This run uses the IHP SG13G2 PDK with a modified .lib file. The gates' delay, capacitance and power values were changed, so the results differ from those of the original IHP SG13G2. The other PDK files (.lef, .gds, wire RC) are unchanged.

--- src/rtl/x9_run_pkg.sv ---
// -----------------------------------------------------------------------------
// x9_run_pkg
// Shared types and default constants for the X9 host-side run controller.
//   state_e        : run controller FSM states
//   CW_DEF         : default cycle counter / report width
//   MAX_CYC_DEF    : default timeout limit in cycles (must be < 2**CW)
//   RST_CYC_DEF    : default number of cycles core_reset is held after start
//   DONE_SYNC_LAT  : latency of the optional core_done synchronizer
// -----------------------------------------------------------------------------
package x9_run_pkg;

   typedef enum logic [2:0] {
      IDLE = 3'd0,
      RST  = 3'd1,
      REQ  = 3'd2,
      RUN  = 3'd3,
      FIN  = 3'd4
   } state_e;

   localparam int CW_DEF        = 32;
   localparam int MAX_CYC_DEF   = 100000;
   localparam int RST_CYC_DEF   = 4;
   localparam int DONE_SYNC_LAT = 2;

endpackage

--- src/rtl/x9_sync2.sv ---
// -----------------------------------------------------------------------------
// x9_sync2
// Two-flop synchronizer for a single-bit level, asynchronous active-low reset
// clears both stages to 0.
// Ports:
//   clk   in  : destination clock, rising edge
//   rst_n in  : asynchronous active-low reset
//   i_d   in  : asynchronous input level
//   o_q   out : synchronized level, two clk edges behind i_d
// -----------------------------------------------------------------------------
module x9_sync2 (
   input  logic clk,
   input  logic rst_n,
   input  logic i_d,
   output logic o_q
);

   logic r_meta;
   logic r_sync;

   always_ff @(posedge clk or negedge rst_n) begin
      if (!rst_n) begin
         r_meta <= 1'b0;
         r_sync <= 1'b0;
      end else begin
         // NOTE: non-blocking assignments make both stages sample old values
         // at the same edge, which is what gives a true two-stage shift.
         r_meta <= i_d;
         r_sync <= r_meta;
      end
   end

   assign o_q = r_sync;

endmodule

--- src/rtl/x9_run_ctrl.sv ---
// -----------------------------------------------------------------------------
// x9_run_ctrl
// Host-side run controller for the X9 processor top level. A single-cycle
// start holds the core in reset for RST_CYC cycles, pulses core_req for one
// cycle, then counts execution cycles until core_done or the MAX_CYC timeout.
// The result (cycle count, timeout flag) is latched and a finished pulse is
// issued. All outputs are registered.
//
// Configuration macro:
//   RUN_CTRL_DONE_SYNC_EN : when defined, core_done passes through x9_sync2
//                           and the latched count is compensated by the
//                           synchronizer latency (clamped at 0).
//
// Ports:
//   clk        in  : system clock, rising edge
//   reset      in  : asynchronous active-low reset of this block
//   start      in  : host run request, sampled only in IDLE
//   core_done  in  : done output of the processor top level
//   core_reset out : active-high reset to the processor
//   core_req   out : one-cycle request pulse to the processor
//   busy       out : high in every state except IDLE
//   finished   out : one-cycle pulse when a run ends (done or timeout)
//   timed_out  out : sticky timeout flag of the last run
//   cycles     out : cycle count of the last run, held until the next run ends
// -----------------------------------------------------------------------------
module x9_run_ctrl
   import x9_run_pkg::*;
#(
   parameter int CW      = CW_DEF,
   parameter int MAX_CYC = MAX_CYC_DEF,
   parameter int RST_CYC = RST_CYC_DEF
) (
   input  logic          clk,
   input  logic          reset,
   input  logic          start,
   input  logic          core_done,
   output logic          core_reset,
   output logic          core_req,
   output logic          busy,
   output logic          finished,
   output logic          timed_out,
   output logic [CW-1:0] cycles
);

   // Reset-hold counter only needs to reach RST_CYC-1.
   localparam int RCW = (RST_CYC > 1) ? $clog2(RST_CYC) : 1;

   state_e          r_state;
   state_e          w_state_nxt;
   logic [RCW-1:0]  r_rst_cnt;
   logic [RCW-1:0]  w_rst_cnt_nxt;
   logic [CW-1:0]   r_run_cnt;
   logic [CW-1:0]   w_run_cnt_nxt;
   logic [CW-1:0]   r_cycles;
   logic [CW-1:0]   w_cycles_nxt;
   logic            r_timed_out;
   logic            w_timed_out_nxt;
   logic            r_core_reset;
   logic            r_core_req;
   logic            r_busy;
   logic            r_finished;
   logic            w_done;
   logic [CW-1:0]   w_done_cycles;

`ifdef RUN_CTRL_DONE_SYNC_EN
   x9_sync2 u_done_sync (
      .clk   (clk),
      .rst_n (reset),
      .i_d   (core_done),
      .o_q   (w_done)
   );

   // The FSM sees done DONE_SYNC_LAT cycles late; back the count off so the
   // report matches the count the core itself would see.
   assign w_done_cycles = (r_run_cnt > CW'(DONE_SYNC_LAT))
                        ? r_run_cnt - CW'(DONE_SYNC_LAT)
                        : '0;
`else
   assign w_done        = core_done;
   assign w_done_cycles = r_run_cnt;
`endif

   // Next-state and datapath updates.
   always_comb begin
      // NOTE: every target gets a default first so no path leaves it
      // unassigned, which would otherwise infer a latch.
      w_state_nxt     = r_state;
      w_rst_cnt_nxt   = r_rst_cnt;
      w_run_cnt_nxt   = r_run_cnt;
      w_cycles_nxt    = r_cycles;
      w_timed_out_nxt = r_timed_out;

      case (r_state)
         IDLE: begin
            if (start) begin
               w_state_nxt   = RST;
               w_rst_cnt_nxt = RCW'(RST_CYC - 1);
            end
         end
         RST: begin
            if (r_rst_cnt == '0) begin
               w_state_nxt = REQ;
            end else begin
               w_rst_cnt_nxt = r_rst_cnt - RCW'(1);
            end
         end
         REQ: begin
            w_run_cnt_nxt = CW'(1);
            w_state_nxt   = RUN;
         end
         RUN: begin
            // Done takes priority over a coincident timeout.
            if (w_done) begin
               w_cycles_nxt    = w_done_cycles;
               w_timed_out_nxt = 1'b0;
               w_state_nxt     = FIN;
            end else if (r_run_cnt == CW'(MAX_CYC)) begin
               w_cycles_nxt    = CW'(MAX_CYC);
               w_timed_out_nxt = 1'b1;
               w_state_nxt     = FIN;
            end else begin
               w_run_cnt_nxt = r_run_cnt + CW'(1);
            end
         end
         FIN: begin
            w_state_nxt = IDLE;
         end
         default: begin
            w_state_nxt = IDLE;
         end
      endcase
   end

   // State, counters and registered outputs. Outputs are decoded from the
   // next state so they line up with the state they describe.
   always_ff @(posedge clk or negedge reset) begin
      if (!reset) begin
         r_state      <= IDLE;
         r_rst_cnt    <= '0;
         r_run_cnt    <= '0;
         r_cycles     <= '0;
         r_timed_out  <= 1'b0;
         r_core_reset <= 1'b1;
         r_core_req   <= 1'b0;
         r_busy       <= 1'b0;
         r_finished   <= 1'b0;
      end else begin
         r_state      <= w_state_nxt;
         r_rst_cnt    <= w_rst_cnt_nxt;
         r_run_cnt    <= w_run_cnt_nxt;
         r_cycles     <= w_cycles_nxt;
         r_timed_out  <= w_timed_out_nxt;
         r_core_reset <= (w_state_nxt != REQ) && (w_state_nxt != RUN);
         r_core_req   <= (w_state_nxt == REQ);
         r_busy       <= (w_state_nxt != IDLE);
         r_finished   <= (w_state_nxt == FIN);
      end
   end

   assign core_reset = r_core_reset;
   assign core_req   = r_core_req;
   assign busy       = r_busy;
   assign finished   = r_finished;
   assign timed_out  = r_timed_out;
   assign cycles     = r_cycles;

endmodule

--- config.mk ---
export PLATFORM = ihp-sg13g2
export DESIGN_NAME = x9_run_ctrl
export DESIGN_NICKNAME = d
export VERILOG_FILES = /design/src/rtl/x9_run_pkg.sv /design/src/rtl/x9_sync2.sv /design/src/rtl/x9_run_ctrl.sv
export SDC_FILE = /design/constraint.sdc
export NUM_CORES = 1
export LEC_CHECK = 0
export ABC_AREA = 1
export BUFFER_PORTS_ARGS = -buffer_cell sg13g2_buf_2
export CAP_MARGIN = 5
export CORE_MARGIN = 20
export CORE_UTILIZATION = 25
export CTS_CLUSTER_DIAMETER = 100
export DETAILED_ROUTE_END_ITERATION = 8
export LIB_FILES = /design/modified/sg13g2_stdcell_typ_1p20V_25C.lib
export PLACE_DENSITY = 0.4
export SLEW_MARGIN = 10
export SYNTH_ARGS = -nofsm -noshare
export SYNTH_HDL_FRONTEND = slang
export SYNTH_HIERARCHICAL = 1
export SYNTH_SLANG_ARGS = --single-unit
--- constraint.sdc ---
create_clock -name clk -period 5.5 [get_ports clk]
set_input_delay 0.55 -clock clk [delete_from_list [all_inputs] [get_ports clk]]
set_output_delay 0.55 -clock clk [all_outputs]
set_load 0.01 [all_outputs]
--- ihp-sg13g2_excerpts/config.mk ---
# Some lines of ihp-sg13g2/config.mk
# The design's config.mk overrides what is set with ?=.
export DONT_USE_CELLS += \
sg13g2_lgcp_1 \
sg13g2_sighold \
sg13g2_slgcp_1 \
sg13g2_dfrbp_2
export IO_PLACER_V ?= Metal2
export IO_PLACER_H ?= Metal3
export CORE_MARGIN ?= 17.5
export PLACE_DENSITY ?= 0.65
export MIN_ROUTING_LAYER    ?= Metal2
export MAX_ROUTING_LAYER    ?= Metal5
--- ihp-sg13g2_excerpts/tech.lef ---
# Some lines of ihp-sg13g2/lef/sg13g2_tech.lef
LAYER Metal2
  TYPE ROUTING ;
  DIRECTION VERTICAL ;
  PITCH 0.48 ;
  WIDTH 0.20 ;
END Metal2
LAYER Metal3
  TYPE ROUTING ;
  DIRECTION HORIZONTAL ;
  PITCH 0.42 ;
  WIDTH 0.20 ;
END Metal3
LAYER Metal4
  TYPE ROUTING ;
  DIRECTION VERTICAL ;
  PITCH 0.48 ;
  WIDTH 0.20 ;
END Metal4
LAYER Metal5
  TYPE ROUTING ;
  DIRECTION HORIZONTAL ;
  PITCH 0.42 ;
  WIDTH 0.20 ;
END Metal5
# Some lines of ihp-sg13g2/lef/sg13g2_stdcell.lef
SITE CoreSite
  CLASS CORE ;
  SIZE 0.48 BY 3.78 ;
END CoreSite
--- ihp-sg13g2_excerpts/setRC.tcl ---
# Some lines of ihp-sg13g2/setRC.tcl
# Resistance in kohm and capacitance in pF, per um of wire. Final timing uses extracted values instead.
set_layer_rc -layer Metal2 -resistance 2.53519E-03 -capacitance 1.69121E-04
set_layer_rc -layer Metal3 -resistance 1.54329E-03 -capacitance 1.82832E-04
set_layer_rc -layer Metal4 -resistance 6.31424E-04 -capacitance 1.66454E-04
set_layer_rc -layer Metal5 -resistance 6.84051E-04 -capacitance 8.57431E-05
set_wire_rc -signal -resistance 2.07259E-03 -capacitance 1.73072E-04
set_wire_rc -clock -resistance 2.48603E-03 -capacitance 1.44812E-04
--- ihp-sg13g2_excerpts/modified/cells.lib ---
/* Modified .lib (not the original IHP SG13G2 values) */
/* Excerpt of the modified library that the flow read. Cells: for some kinds of gate, the type with
   the most instances after synthesis (run 1). Some cells of the worst setup path after synthesis
   (run 1) are included. Delay tables are given for some arcs of that path, cut to the rows and
   columns near its slews and loads. The other tables are samples, cut to their first index points.
   Everything else is left out. */
/* /design/modified/sg13g2_stdcell_typ_1p20V_25C.lib (modified) */
library (sg13g2_stdcell_typ_1p20V_25C) {
  delay_model : table_lookup;
  capacitive_load_unit (1,pf);
  leakage_power_unit : "1pW";
  time_unit : "1ns";
  voltage_unit : "1V";
  input_threshold_pct_fall : 50;
  input_threshold_pct_rise : 50;
  nom_voltage : 1.2;
  output_threshold_pct_fall : 50;
  output_threshold_pct_rise : 50;
  slew_lower_threshold_pct_fall : 20;
  slew_lower_threshold_pct_rise : 20;
  slew_upper_threshold_pct_fall : 80;
  slew_upper_threshold_pct_rise : 80;
  power_lut_template (POWER_7x7ds1) {
    variable_1 : input_transition_time;
    variable_2 : total_output_net_capacitance;
  }
  lu_table_template (TIMING_DELAY_7x7ds1) {
    variable_1 : input_net_transition;
    variable_2 : total_output_net_capacitance;
  }
  power_lut_template (passive_POWER_7x1ds1) {
    variable_1 : input_transition_time;
  }
  cell (sg13g2_a22oi_1) {
    area : 10.8486;
    cell_leakage_power : 326.333;
    pin (Y) {
      direction : "output";
      function : "!((A1*A2)+(B1*B2))";
      timing () {
        related_pin : "A1";
        timing_sense : negative_unate;
        timing_type : combinational;
        cell_rise (TIMING_DELAY_7x7ds1) {
          index_1 ("0.0186, 0.0966");
          index_2 ("0.001, 0.0234");
          values ( \
            "0.0648904, 0.22266", \
            "0.0984336, 0.262627" \
          );
        }
      }
      internal_power () {
        related_pin : "B2";
        rise_power (POWER_7x7ds1) {
          index_1 ("0.0186, 0.0966, 0.174");
          index_2 ("0.001, 0.0234");
          values ( \
            "0.00216907, 0.00237389", \
            "0.0019471, 0.00218435", \
            "0.00199103, 0.00216808" \
          );
        }
      }
    }
    pin (A1) {
      direction : "input";
      capacitance : 0.00207942;
      rise_capacitance : 0.00206398;
      fall_capacitance : 0.00209486;
    }
    pin (A2) {
      direction : "input";
      capacitance : 0.00207411;
      rise_capacitance : 0.00210853;
      fall_capacitance : 0.0020397;
    }
    pin (B1) {
      direction : "input";
      capacitance : 0.00203537;
      rise_capacitance : 0.00212728;
      fall_capacitance : 0.00194347;
    }
    pin (B2) {
      direction : "input";
      capacitance : 0.00202031;
      rise_capacitance : 0.00206279;
      fall_capacitance : 0.00197784;
    }
  }
  cell (sg13g2_buf_1) {
    area : 7.2576;
    cell_leakage_power : 212.912;
    pin (X) {
      direction : "output";
      function : "A";
    }
    pin (A) {
      direction : "input";
      capacitance : 0.00153911;
      rise_capacitance : 0.00155906;
      fall_capacitance : 0.00151915;
    }
  }
  cell (sg13g2_buf_8) {
    area : 23.5872;
    pin (X) {
      direction : "output";
      function : "A";
      timing () {
        related_pin : "A";
        timing_sense : positive_unate;
        timing_type : combinational;
        cell_rise (TIMING_DELAY_7x7ds1) {
          index_1 ("0.0186, 0.0966");
          index_2 ("0.001, 0.1872");
          values ( \
            "0.0893926, 0.205938", \
            "0.149886, 0.268312" \
          );
        }
      }
    }
    pin (A) {
      direction : "input";
      capacitance : 0.00582473;
      rise_capacitance : 0.00592202;
      fall_capacitance : 0.00572745;
    }
  }
  cell (sg13g2_dfrbpq_1) {
    area : 48.9888;
    cell_leakage_power : 653.46;
    pin (Q) {
      direction : "output";
      function : "IQ";
      timing () {
        related_pin : "CLK";
        timing_sense : non_unate;
        timing_type : rising_edge;
        cell_rise (TIMING_DELAY_7x7ds1) {
          index_1 ("0.0186, 0.0966");
          index_2 ("0.001, 0.0234");
          values ( \
            "0.223526, 0.316825", \
            "0.277253, 0.371374" \
          );
        }
      }
    }
    pin (CLK) {
      direction : "input";
      capacitance : 0.00276968;
      rise_capacitance : 0.00296935;
      fall_capacitance : 0.00253673;
      internal_power () {
        rise_power (passive_POWER_7x1ds1) {
          index_1 ("0.0186, 0.0966");
          values ( \
            "0.0108259, 0.0104473" \
          );
        }
      }
    }
    pin (D) {
      direction : "input";
      capacitance : 0.00141962;
      rise_capacitance : 0.00140953;
      fall_capacitance : 0.00142972;
    }
    pin (RESET_B) {
      direction : "input";
      capacitance : 0.00508666;
      rise_capacitance : 0.00509659;
      fall_capacitance : 0.00507838;
    }
    ff (IQ,IQN) {
      clear : "RESET_B'";
      clocked_on : "CLK";
      next_state : "D";
    }
  }
  cell (sg13g2_inv_1) {
    area : 5.4432;
    cell_leakage_power : 68.0435;
    pin (Y) {
      direction : "output";
      function : "!(A)";
      timing () {
        related_pin : "A";
        timing_sense : negative_unate;
        timing_type : combinational;
        cell_rise (TIMING_DELAY_7x7ds1) {
          index_1 ("0.0186, 0.0966, 0.174");
          index_2 ("0.001, 0.0234");
          values ( \
            "0.0238551, 0.0984804", \
            "0.0462067, 0.14776", \
            "0.0573728, 0.186795" \
          );
        }
      }
      internal_power () {
        related_pin : "A";
        rise_power (POWER_7x7ds1) {
          index_1 ("0.0186, 0.0966");
          index_2 ("0.001, 0.0234");
          values ( \
            "0.00160947, 0.00206968", \
            "0.001609, 0.0018135" \
          );
        }
      }
    }
    pin (A) {
      direction : "input";
      capacitance : 0.00203589;
      rise_capacitance : 0.00207263;
      fall_capacitance : 0.00199915;
    }
  }
  cell (sg13g2_nand2_1) {
    area : 7.2576;
    cell_leakage_power : 160.866;
    pin (Y) {
      direction : "output";
      function : "!(A*B)";
    }
    pin (A) {
      direction : "input";
      capacitance : 0.00245304;
      rise_capacitance : 0.00248849;
      fall_capacitance : 0.00241759;
    }
    pin (B) {
      direction : "input";
      capacitance : 0.0025314;
      rise_capacitance : 0.00263163;
      fall_capacitance : 0.00243117;
    }
  }
  cell (sg13g2_nand2_2) {
    area : 10.8864;
    pin (Y) {
      direction : "output";
      function : "!(A*B)";
      timing () {
        related_pin : "A";
        timing_sense : negative_unate;
        timing_type : combinational;
        cell_fall (TIMING_DELAY_7x7ds1) {
          index_1 ("0.0186, 0.0966, 0.174");
          index_2 ("0.001, 0.0468, 0.078");
          values ( \
            "0.0435816, 0.201725, 0.306126", \
            "0.0764028, 0.266719, 0.37239", \
            "0.0949213, 0.323174, 0.435326" \
          );
        }
      }
    }
    pin (A) {
      direction : "input";
      capacitance : 0.00475288;
      rise_capacitance : 0.00483159;
      fall_capacitance : 0.00467418;
    }
    pin (B) {
      direction : "input";
      capacitance : 0.00485616;
      rise_capacitance : 0.00505946;
      fall_capacitance : 0.00465286;
    }
  }
  cell (sg13g2_nor2_1) {
    area : 7.2576;
    cell_leakage_power : 90.3866;
    pin (Y) {
      direction : "output";
      function : "!(A+B)";
    }
    pin (A) {
      direction : "input";
      capacitance : 0.00246295;
      rise_capacitance : 0.00243987;
      fall_capacitance : 0.00248604;
    }
    pin (B) {
      direction : "input";
      capacitance : 0.00236444;
      rise_capacitance : 0.00242414;
      fall_capacitance : 0.00230473;
    }
  }
  cell (sg13g2_nor3_2) {
    area : 16.3296;
    pin (Y) {
      direction : "output";
      function : "!(A+B+C)";
      timing () {
        related_pin : "B";
        timing_sense : negative_unate;
        timing_type : combinational;
        cell_rise (TIMING_DELAY_7x7ds1) {
          index_1 ("0.0186, 0.0966");
          index_2 ("0.001, 0.0468");
          values ( \
            "0.0692263, 0.288253", \
            "0.0954907, 0.319382" \
          );
        }
      }
    }
    pin (A) {
      direction : "input";
      capacitance : 0.00466535;
      rise_capacitance : 0.00461207;
      fall_capacitance : 0.00471863;
    }
    pin (B) {
      direction : "input";
      capacitance : 0.00465896;
      rise_capacitance : 0.00465762;
      fall_capacitance : 0.00466029;
    }
    pin (C) {
      direction : "input";
      capacitance : 0.0045132;
      rise_capacitance : 0.00465195;
      fall_capacitance : 0.00437444;
    }
  }
  cell (sg13g2_nor4_1) {
    area : 10.8864;
    pin (Y) {
      direction : "output";
      function : "!(A+B+C+D)";
      timing () {
        related_pin : "D";
        timing_sense : negative_unate;
        timing_type : combinational;
        cell_rise (TIMING_DELAY_7x7ds1) {
          index_1 ("0.0966, 0.174");
          index_2 ("0.001, 0.0234");
          values ( \
            "0.102442, 0.391791", \
            "0.122769, 0.42079" \
          );
        }
      }
    }
    pin (A) {
      direction : "input";
      capacitance : 0.00241927;
      rise_capacitance : 0.00239144;
      fall_capacitance : 0.00244708;
    }
    pin (B) {
      direction : "input";
      capacitance : 0.00243243;
      rise_capacitance : 0.00242503;
      fall_capacitance : 0.00243982;
    }
    pin (C) {
      direction : "input";
      capacitance : 0.00240759;
      rise_capacitance : 0.0024188;
      fall_capacitance : 0.00239637;
    }
    pin (D) {
      direction : "input";
      capacitance : 0.0022944;
      rise_capacitance : 0.00236881;
      fall_capacitance : 0.00221999;
    }
  }
  cell (sg13g2_o21ai_1) {
    area : 9.072;
    cell_leakage_power : 295.071;
    pin (Y) {
      direction : "output";
      function : "!((A1+A2)*B1)";
      timing () {
        related_pin : "A1";
        timing_sense : negative_unate;
        timing_type : combinational;
        cell_rise (TIMING_DELAY_7x7ds1) {
          index_1 ("0.0186, 0.0966, 0.174");
          index_2 ("0.001, 0.0234");
          values ( \
            "0.121652, 0.407001", \
            "0.173534, 0.465978", \
            "0.207269, 0.516452" \
          );
        }
      }
    }
    pin (A1) {
      direction : "input";
      capacitance : 0.00337155;
      rise_capacitance : 0.00346418;
      fall_capacitance : 0.00327892;
    }
    pin (A2) {
      direction : "input";
      capacitance : 0.0033406;
      rise_capacitance : 0.00352754;
      fall_capacitance : 0.00315366;
    }
    pin (B1) {
      direction : "input";
      capacitance : 0.00320963;
      rise_capacitance : 0.00329962;
      fall_capacitance : 0.00311964;
    }
  }
  cell (sg13g2_xnor2_1) {
    area : 14.5152;
    cell_leakage_power : 362.267;
    pin (Y) {
      direction : "output";
      function : "!(A^B)";
      timing () {
        related_pin : "A";
        timing_sense : non_unate;
        timing_type : combinational;
        cell_rise (TIMING_DELAY_7x7ds1) {
          index_1 ("0.0186, 0.0966, 0.174");
          index_2 ("0.001, 0.0234, 0.039");
          values ( \
            "0.0761545, 0.260981, 0.386886", \
            "0.114713, 0.306016, 0.432431", \
            "0.138666, 0.344914, 0.47242" \
          );
        }
      }
    }
    pin (A) {
      direction : "input";
      capacitance : 0.00387904;
      rise_capacitance : 0.00390194;
      fall_capacitance : 0.00385613;
    }
    pin (B) {
      direction : "input";
      capacitance : 0.00351093;
      rise_capacitance : 0.00352563;
      fall_capacitance : 0.00349624;
    }
  }
}
# results with the modified .lib
Cells and area after synthesis (run 1), for the excerpt's cell types
{"lib_cell": "inv_1", "n": 93, "area_um2": 506.2}
{"lib_cell": "dfrbpq_1", "n": 73, "area_um2": 3576.2}
{"lib_cell": "nor2_1", "n": 52, "area_um2": 377.4}
{"lib_cell": "a22oi_1", "n": 37, "area_um2": 401.4}
{"lib_cell": "nand2_1", "n": 11, "area_um2": 79.8}
{"lib_cell": "nand2_2", "n": 10, "area_um2": 108.9}
{"lib_cell": "buf_1", "n": 9, "area_um2": 65.3}
{"lib_cell": "nor4_1", "n": 7, "area_um2": 76.2}
{"lib_cell": "o21ai_1", "n": 5, "area_um2": 45.4}
{"lib_cell": "nor3_2", "n": 3, "area_um2": 49.0}
{"lib_cell": "xnor2_1", "n": 3, "area_um2": 43.5}
{"lib_cell": "buf_8", "n": 1, "area_um2": 23.6}
{"lib_cell": "types not in the excerpt (12)", "n": 75, "area_um2": 740.3}
{"lib_cell": "total", "n": 379, "area_um2": 6093.2}

Worst setup path after synthesis (run 1), arc by arc
Ideal clock, no wire load.
{"block": "synth_path_start", "kind": "register to register", "launch_clk_at_ns": 0.0000}
{"lib_cell": "dfrbpq_1", "arc": "CLK->Q", "edges": "rise->rise", "input_transition_ns": 0.0000, "load_pF": 0.0059, "cell_delay_ns": 0.2312}
{"lib_cell": "buf_8", "arc": "A->X", "edges": "rise->rise", "input_transition_ns": 0.0516, "load_pF": 0.0196, "cell_delay_ns": 0.1267}
{"lib_cell": "nand2_2", "arc": "A->Y", "edges": "rise->fall", "input_transition_ns": 0.0398, "load_pF": 0.0047, "cell_delay_ns": 0.0661}
{"lib_cell": "nor2_2", "arc": "A->Y", "edges": "fall->rise", "input_transition_ns": 0.0550, "load_pF": 0.0048, "cell_delay_ns": 0.0667}
{"lib_cell": "nand2_2", "arc": "A->Y", "edges": "rise->fall", "input_transition_ns": 0.0523, "load_pF": 0.0047, "cell_delay_ns": 0.0715}
{"lib_cell": "nor3_2", "arc": "B->Y", "edges": "fall->rise", "input_transition_ns": 0.0517, "load_pF": 0.0084, "cell_delay_ns": 0.1159}
{"lib_cell": "nand2_2", "arc": "A->Y", "edges": "rise->fall", "input_transition_ns": 0.1017, "load_pF": 0.0101, "cell_delay_ns": 0.1160}
{"lib_cell": "nor4_2", "arc": "D->Y", "edges": "fall->rise", "input_transition_ns": 0.0881, "load_pF": 0.0097, "cell_delay_ns": 0.1462}
{"lib_cell": "nand2_2", "arc": "A->Y", "edges": "rise->fall", "input_transition_ns": 0.1580, "load_pF": 0.0109, "cell_delay_ns": 0.1388}
{"lib_cell": "nor4_2", "arc": "D->Y", "edges": "fall->rise", "input_transition_ns": 0.1054, "load_pF": 0.0097, "cell_delay_ns": 0.1514}
{"lib_cell": "nand2_2", "arc": "A->Y", "edges": "rise->fall", "input_transition_ns": 0.1601, "load_pF": 0.0109, "cell_delay_ns": 0.1396}
{"lib_cell": "nor4_2", "arc": "D->Y", "edges": "fall->rise", "input_transition_ns": 0.1060, "load_pF": 0.0069, "cell_delay_ns": 0.1335}
{"lib_cell": "nand2_2", "arc": "A->Y", "edges": "rise->fall", "input_transition_ns": 0.1369, "load_pF": 0.0109, "cell_delay_ns": 0.1313}
{"lib_cell": "nor4_1", "arc": "D->Y", "edges": "fall->rise", "input_transition_ns": 0.1000, "load_pF": 0.0047, "cell_delay_ns": 0.1506}
{"lib_cell": "nor3_2", "arc": "B->Y", "edges": "rise->fall", "input_transition_ns": 0.1586, "load_pF": 0.0014, "cell_delay_ns": 0.0706}
{"block": "synth_path_end", "arrival_ns": 1.8561, "required_time_ns": 5.3155, "path_slack_ns": 3.4594}

# results with the modified .lib
==> metrics, run 1 <==
Worst-path clk slew=0.05 ns; clk buf depth=2; Hold WC Path Type=reg -> reg; Mapped Area=0.006095 mm^2; Syn Area/Cell=16.08 um^2; NetSw=330.0 uW; status=complete, but fails checks; Layout Nets=458; row cnt=40; register bit count reported by yosys=73; Vias=2704; Synthesized Nets=383; Num Clock Sinks=73; MaxCap Viol Count=0; Finish-stage setup viols=0; H-tree Lvls=4; crit-path max FO=8; final slew viol count=0; setup_tns=0 ns; failing checks=fanout limit; Tot GR Track Use=4.433%; Post-Route Skew=0.007098 ns; WL final=12.11 mm; sequential cell fraction of total power=53.5%; post-route worst setup slack=2.862 ns; Post-CTS Setup Inserts=0; Worst Setup End Kind=flop; vias in the first global route=2917; Logic pwr share=13.0%; RSZ-0062 raised after global routing=false; Detail Placement HPWL=9.273 mm; # DRC=0; PwrDens=218.4 mW/mm^2; Detail Route Antenna Nets=0; crit path kind=reg -> reg; GRT Residual Overflow=0; Final period util=47.96%; area grow syn2layout=21.55%; tap cells=0; die area=0.03847 mm^2; max-fanout violation count=1; First-pass DRT Iterations=4; largest net degree at the start of global routing=17; diode count=0; sequential area share after synthesis=58.69%; Worst Max-Slew Pin Slew=0.4146 ns; Post-CTS Resized=0; first-pass GRT wire length=19.11 mm; Static Leak=1.230 uW; die width=196.1 um; Crit path arrival time=2.90 ns; P_int=1287 uW; Max Clk Rate=379.1 MHz; CP startpoint kind=flop; DR iter-0 viols=94; core box area=0.02351 mm^2; Unique masters post-synth=24; io pins=41; Syn Inst Count=379; starting density of the core=25.92%; share of layout cells above drive strength 1=18.08%; sw frac=20.40%; maximum vdd drop=0.003412 V; Post-CTS Hold Fix Bufs=0; Final Hold Viols=0; slew margin rel.=83.47%; Via density=5.891; GP Congestion=0.4786; Setup WS pre-CTS=2.785 ns; Die Height=196.1 um; TritonCTS buffer count=17; Worst Path Required=5.76 ns; total of fill cells in the finished design=1607; Worst-Skew Late Latency=0.43 ns; leading area contributor after synthesis=dfrbpq_1; Synth area leaders=dfrbpq_1, inv_1, a22oi_1; clock power share=33.5%; Synth warnings=3; Yosys top cell area share=58.69%; Avg WL per Cell=26.37 um; antenna violations before repair=0; CTS tree=built; CTS Root Cell=buf_8; Min Clock Period, post-route=2.638 ns; Port Buffers=40
==> power by group through the flow <==
stage | combinational (uW) | clock, uW | sequential (uW)
CTS | 221 | 556 | 867
global route | 251 | 579 | 874
global placement | 219 | 0 | 877
floorplan | 98.5 | 0 | 881
finish | 211 | 542 | 865
detailed placement | 219 | 0 | 878
==> metal layers <==
metal	routed length, um	share of wire (%)	vias up	GRT usage (%)
Metal5	0	0	-	0
Metal3	5645	47	31	7.678
Metal1	-	-	1445	-
Metal2	6287	52	1228	10.32
Metal4	171	1.4	0	0
==> final timing paths <==
kind                                                from                        end  slack (ns)  cells past startpoint
max in group asynchronous                          reset   r_run_cnt[5]$_DFFE_PN0P_        3.59                      5
worst max-delay path            r_run_cnt[6]$_DFFE_PN0P_      cycles[0]$_DFFE_PN0P_        2.86                     13
worst min-delay path               timed_out$_DFFE_PN0P_      timed_out$_DFFE_PN0P_        0.41                      2
min in group asynchronous                          reset  r_run_cnt[20]$_DFFE_PN0P_        0.46                      1
worst min register to register     timed_out$_DFFE_PN0P_      timed_out$_DFFE_PN0P_        0.41                      2
worst max register to register  r_run_cnt[6]$_DFFE_PN0P_      cycles[0]$_DFFE_PN0P_        2.86                     13
==> Yosys cell counts <==
cell type / count
a221oi_1: 1
nor2b_1: 14
nand4_1: 1
xor2_1: 1
dfrbpq_1: 73
a22oi_1: 37
buf_1: 9
nor2_1: 52
nor3_1: 25
buf_8: 1
nor2_2: 2
nand2_2: 10
nor3_2: 3
nand3_1: 3
inv_2: 1
nand2b_1: 2
nand3b_1: 2
o21ai_1: 5
nor4_1: 7
xnor2_1: 3
nand2_1: 11
a21oi_1: 20
nor4_2: 3
inv_1: 93
==> metrics by stage <==
stage          power [uW]  util, %  std cells  cell area [um^2]  hold WS, ns
6_report             1618    31.50        459              7408       0.4069
5_1_grt              1703    31.50        459              7408       0.4303
4_1_cts              1644    31.50        459              7408       0.4138
3_5_place_dp         1097    27.89        435              6557       0.3924
3_3_place_gp         1096    27.89        435              6557       0.3861
2_1_floorplan       979.7        -        379              6095       0.3678
==> cell families after synthesis <==
| group | Yosys count | synth area share, % |
|---|---|---|
| buffers and inverters | 104 | 9.886 |
| DFF | 73 | 58.69 |
| xor gates and xnor gates | 4 | 0.9529 |
| AOI/OAI and AO/OA | 63 | 10.55 |
| and+or+nand+nor | 135 | 19.92 |
==> state kept, by name, indices dropped and copies added (netlist names) <==
| name | flops |
|---|---|
| r_run_cnt | 32 |
| finished | 1 |
| cycles | 32 |
| core_reset | 1 |
| r_rst_cnt | 2 |
| timed_out | 1 |
| core_req | 1 |
| busy | 1 |
| r_state | 2 |
==> cell usage in the layout (no fill, tap or decap) <==
| cell | count |
|---|---|
| buf_2 | 40 |
| buf_1 | 26 |
| inv_2 | 1 |
| nand2_1 | 11 |
| nor2_1 | 52 |
| a221oi_1 | 1 |
| nor4_2 | 3 |
| nand3_1 | 3 |
| nand2_2 | 10 |
| nand3b_1 | 2 |
| a22oi_1 | 37 |
| nor4_1 | 7 |
| buf_8 | 1 |
| buf_16 | 16 |
| nand2b_1 | 2 |
| inv_1 | 93 |
| nor3_1 | 25 |
| nand4_1 | 1 |
| nor2b_1 | 14 |
| buf_4 | 7 |
| nor2_2 | 2 |
| xnor2_1 | 3 |
| nor3_2 | 3 |
| xor2_1 | 1 |
| dfrbpq_1 | 73 |
| o21ai_1 | 5 |
| a21oi_1 | 20 |
==> critical path, cell delays in order, from the launching register on <==
cell	delay (ns)
dfrbpq_1	0.32
nor4_1	0.24
nand4_1	0.29
nor4_1	0.16
nor2_1	0.09
nor2_1	0.06
inv_1	0.04
nor2_1	0.08
inv_1	0.09
nor2b_1	0.22
buf_1	0.37
buf_1	0.34
a22oi_1	0.12
inv_1	0.06
==> final cells by class <==
cell class                 count  area (um^2)  area share (%)
clock buffer                  24        851.0           11.49
inverter                      94        513.5           6.931
timing repair buffer          66        551.6           7.446
sequential                    73         3576           48.27
multi-input combinational    202         1916           25.86
No activity file was read; power rests on OpenSTA's default activity.
==> run 2, diff against run 1 <==
Clock period 5.5 ns to 2.7 ns, I/O delays scaled along.
# results with the modified .lib
==> run 2 against run 1 <==
Against the previous run: the flow still finishes with violations (fanout limit); routed wire length is 2.7% higher; first-iteration DRC count is 6.4% lower; clock power is 100% higher; setup slack worse by 2.6 ns; sequential share of layout area is 0.89 points lower; register-to-register slack worse by 2.6 ns; maximum frequency is 8.1% higher; die area stayed put; global-route usage is 0.13 points higher; critical path type unchanged; largest cell class unchanged; highest routed layer is now Metal5.
==> metrics, run 2 (same netlist as run 1, synthesis figures left out) <==
io pins=41 (unchanged); Stages on worst setup path=14 (was 13); antenna violations before repair=0 (unchanged); WHS=0.1489 ns (was 0.4069 ns); Top delay family on crit path=simple AND/OR/NAND/NOR gates (unchanged); DR iter-0 viols=88 (was 94); failing checks=fanout limit (unchanged); clk buf depth=2 (unchanged); Via density=5.698 (was 5.891); vias in the first global route=2877 (was 2917); crit path kind=reg -> reg (unchanged); Die Height=196.1 um (unchanged); Reg2Reg Launch Point=r_run_cnt[6]$_DFFE_PN0P_ (unchanged); CTS tree=built (unchanged); final slew viol count=0 (unchanged); share of layout cells above drive strength 1=20.46% (was 18.08%); # DRC=0 (unchanged); CTS Root Cell=buf_8 (unchanged); Final period util=90.38% (was 47.96%); core box area=0.02351 mm^2 (unchanged); Crit path arrival time=2.69 ns (was 2.90 ns); Static Leak=1.234 uW (was 1.230 uW); wl on Metal2=6.709 mm (was 6.287 mm); Slowest cell on crit path=dfrbpq_1 (was buf_1); max incr delay on CP=0.36 ns (was 0.37 ns); Vias=2701 (was 2704); GRT Residual Overflow=0 (unchanged); TritonCTS buffer count=17 (unchanged); row cnt=40 (unchanged); GP Congestion=0.4794 (was 0.4786); area grow syn2layout=24.02% (was 21.55%); max-fanout violation count=1 (unchanged); Num Clock Sinks=73 (unchanged); Worst Max-Slew Pin Slew=0.3655 ns (was 0.4146 ns); area post-placement=0.006613 mm^2 (was 0.006557 mm^2); Min Clock Period, post-route=2.440 ns (was 2.638 ns); die area=0.03847 mm^2 (unchanged); MaxCap Viol Count=0 (unchanged); first-pass GRT wire length=19.53 mm (was 19.11 mm); Avg WL per Cell=26.22 um (was 26.37 um); Metal4 wire len=112 um (was 171 um); CP dominant cell by count=nand2_2; worst r2r dst=r_run_cnt[31]$_DFFE_PN0P_ (was cycles[0]$_DFFE_PN0P_); Worst Path Required=2.95 ns (was 5.76 ns); Worst R2R Setup Slack=0.26 ns (was 2.86 ns); Metal3 Routed Length=5.591 mm (was 5.645 mm); Worst Setup End Kind=flop (unchanged); WL final=12.43 mm (was 12.11 mm); Final Hold Viols=0 (unchanged); setup_tns=0 ns (unchanged); Worst-Skew Late Latency=0.43 ns (about the same); Detail Route Antenna Nets=0 (unchanged); slew margin rel.=85.42% (was 83.47%); crit-path max FO=7 (was 8); First-pass DRT Iterations=4 (unchanged); commonest non-fill, non-tap cell in the layout=inv_1 (unchanged); Detail Placement HPWL=9.658 mm (was 9.273 mm); Worst-path clk slew=0.05 ns (about the same); CP startpoint kind=flop (unchanged); critical-path cell list=nand2_2 > nor2_2 > nand2_2 > nor3_2 > nand2_2 > nor4_2 > nand2_2 > nor4_2 > nand2_2 > nor4_2 > nand2_2 > nor3_2 > nor2_1 > nor3_2 (was nor4_1 > nand4_1 > nor4_1 > nor2_1 > nor2_1 > inv_1 > nor2_1 > inv_1 > nor2b_1 > buf_1 > buf_1 > a22oi_1 > inv_1); Layout Nets=473 (was 458); Max Clk Rate=409.8 MHz (was 379.1 MHz); Post-Route Skew=0.003324 ns (was 0.007098 ns); status=complete, but fails checks (unchanged); total of fill cells in the finished design=1562 (was 1607); commonest non-fill, non-tap cells in the layout=inv_1, dfrbpq_1, nor2_1 (unchanged); Port Buffers=40 (unchanged); die width=196.1 um (unchanged); Hold WC Path Type=in -> async (was reg -> reg); critical path buffer and inverter count=0 (was 5); PwrDens=439.6 mW/mm^2 (was 218.4 mW/mm^2); Finish-stage setup viols=0 (unchanged); diode count=0 (unchanged); maximum vdd drop=0.003277 V (was 0.003412 V); Tot GR Track Use=4.561% (was 4.433%); starting density of the core=25.92% (unchanged); largest net degree at the start of global routing=17 (unchanged); R2R depth=14 (was 13); tap cells=0 (unchanged); H-tree Lvls=4 (unchanged); final cell area excluding filler cells=0.007559 mm^2 (was 0.007408 mm^2)
## run 2: area by class of cell
class | count | area [um^2] | area share (%)
timing repair buffer | 81 | 678.6 | 8.977
clock buffer | 24 | 851.0 | 11.26
sequential | 73 | 3582 | 47.38
multi-input combinational | 202 | 1934 | 25.59
inverter | 94 | 513.5 | 6.793
## run 2: through the flow
stage	util (%)	worst slack, ns	std cells	power [uW]
final	32.15	0.2596	474	3323
after global routing	32.15	-0.008781	474	3492
after CTS	31.74	0.1552	466	3363
after detailed placement	28.13	0.1817	442	2250
after global placement	28.13	0.1957	442	2254
after floorplan	-	0.6594	379	1996
## run 2: power by group
group	switching (uW)	internal (uW)	total (uW)
Combinational	292	164	456
Clock	327	778	1110
Sequential	65.3	1700	1760
Total	685	2640	3320
## run 2: worst max path at each step
stage,start,to,slack (ns)
floorplan,r_run_cnt[6]$_DFFE_PN0P_,r_run_cnt[31]$_DFFE_PN0P_,0.66
global placement,r_run_cnt[4]$_DFFE_PN0P_,r_run_cnt[29]$_DFFE_PN0P_,0.20
detailed placement,r_run_cnt[4]$_DFFE_PN0P_,cycles[24]$_DFFE_PN0P_,0.18
CTS,r_run_cnt[4]$_DFFE_PN0P_,cycles[24]$_DFFE_PN0P_,0.16
global route,r_run_cnt[7]$_DFFE_PN0P_,r_run_cnt[30]$_DFFE_PN0P_,-0.009
finish,r_run_cnt[6]$_DFFE_PN0P_,r_run_cnt[31]$_DFFE_PN0P_,0.26
## run 2: worst reg2reg max path: stages, from the launching register on
cell and delay (ns):
dfrbpq_1 0.36, nand2_2 0.12, nor2_2 0.08, nand2_2 0.08
nor3_2 0.17, nand2_2 0.16, nor4_2 0.19, nand2_2 0.17
nor4_2 0.17, nand2_2 0.17, nor4_2 0.15, nand2_2 0.18
nor3_2 0.12, nor2_1 0.06, nor3_2 0.07
## run 2: timing repair
action                     in CTS  in global routing
setup buffers                   0                  8
hold buffers                    0                  0
resized for setup               0                 12
setup endpoints to repair       0                 16
## run 2: per-layer routing
layer | GRT usage (%) | part of all wire [%] | vias to the layer above
Metal2 | 11.14 | 54 | 1202
Metal4 | 0 | 0.90 | 2
Metal1 | - | - | 1474
Metal5 | 0 | 0.13 | -
Metal3 | 7.500 | 45 | 23
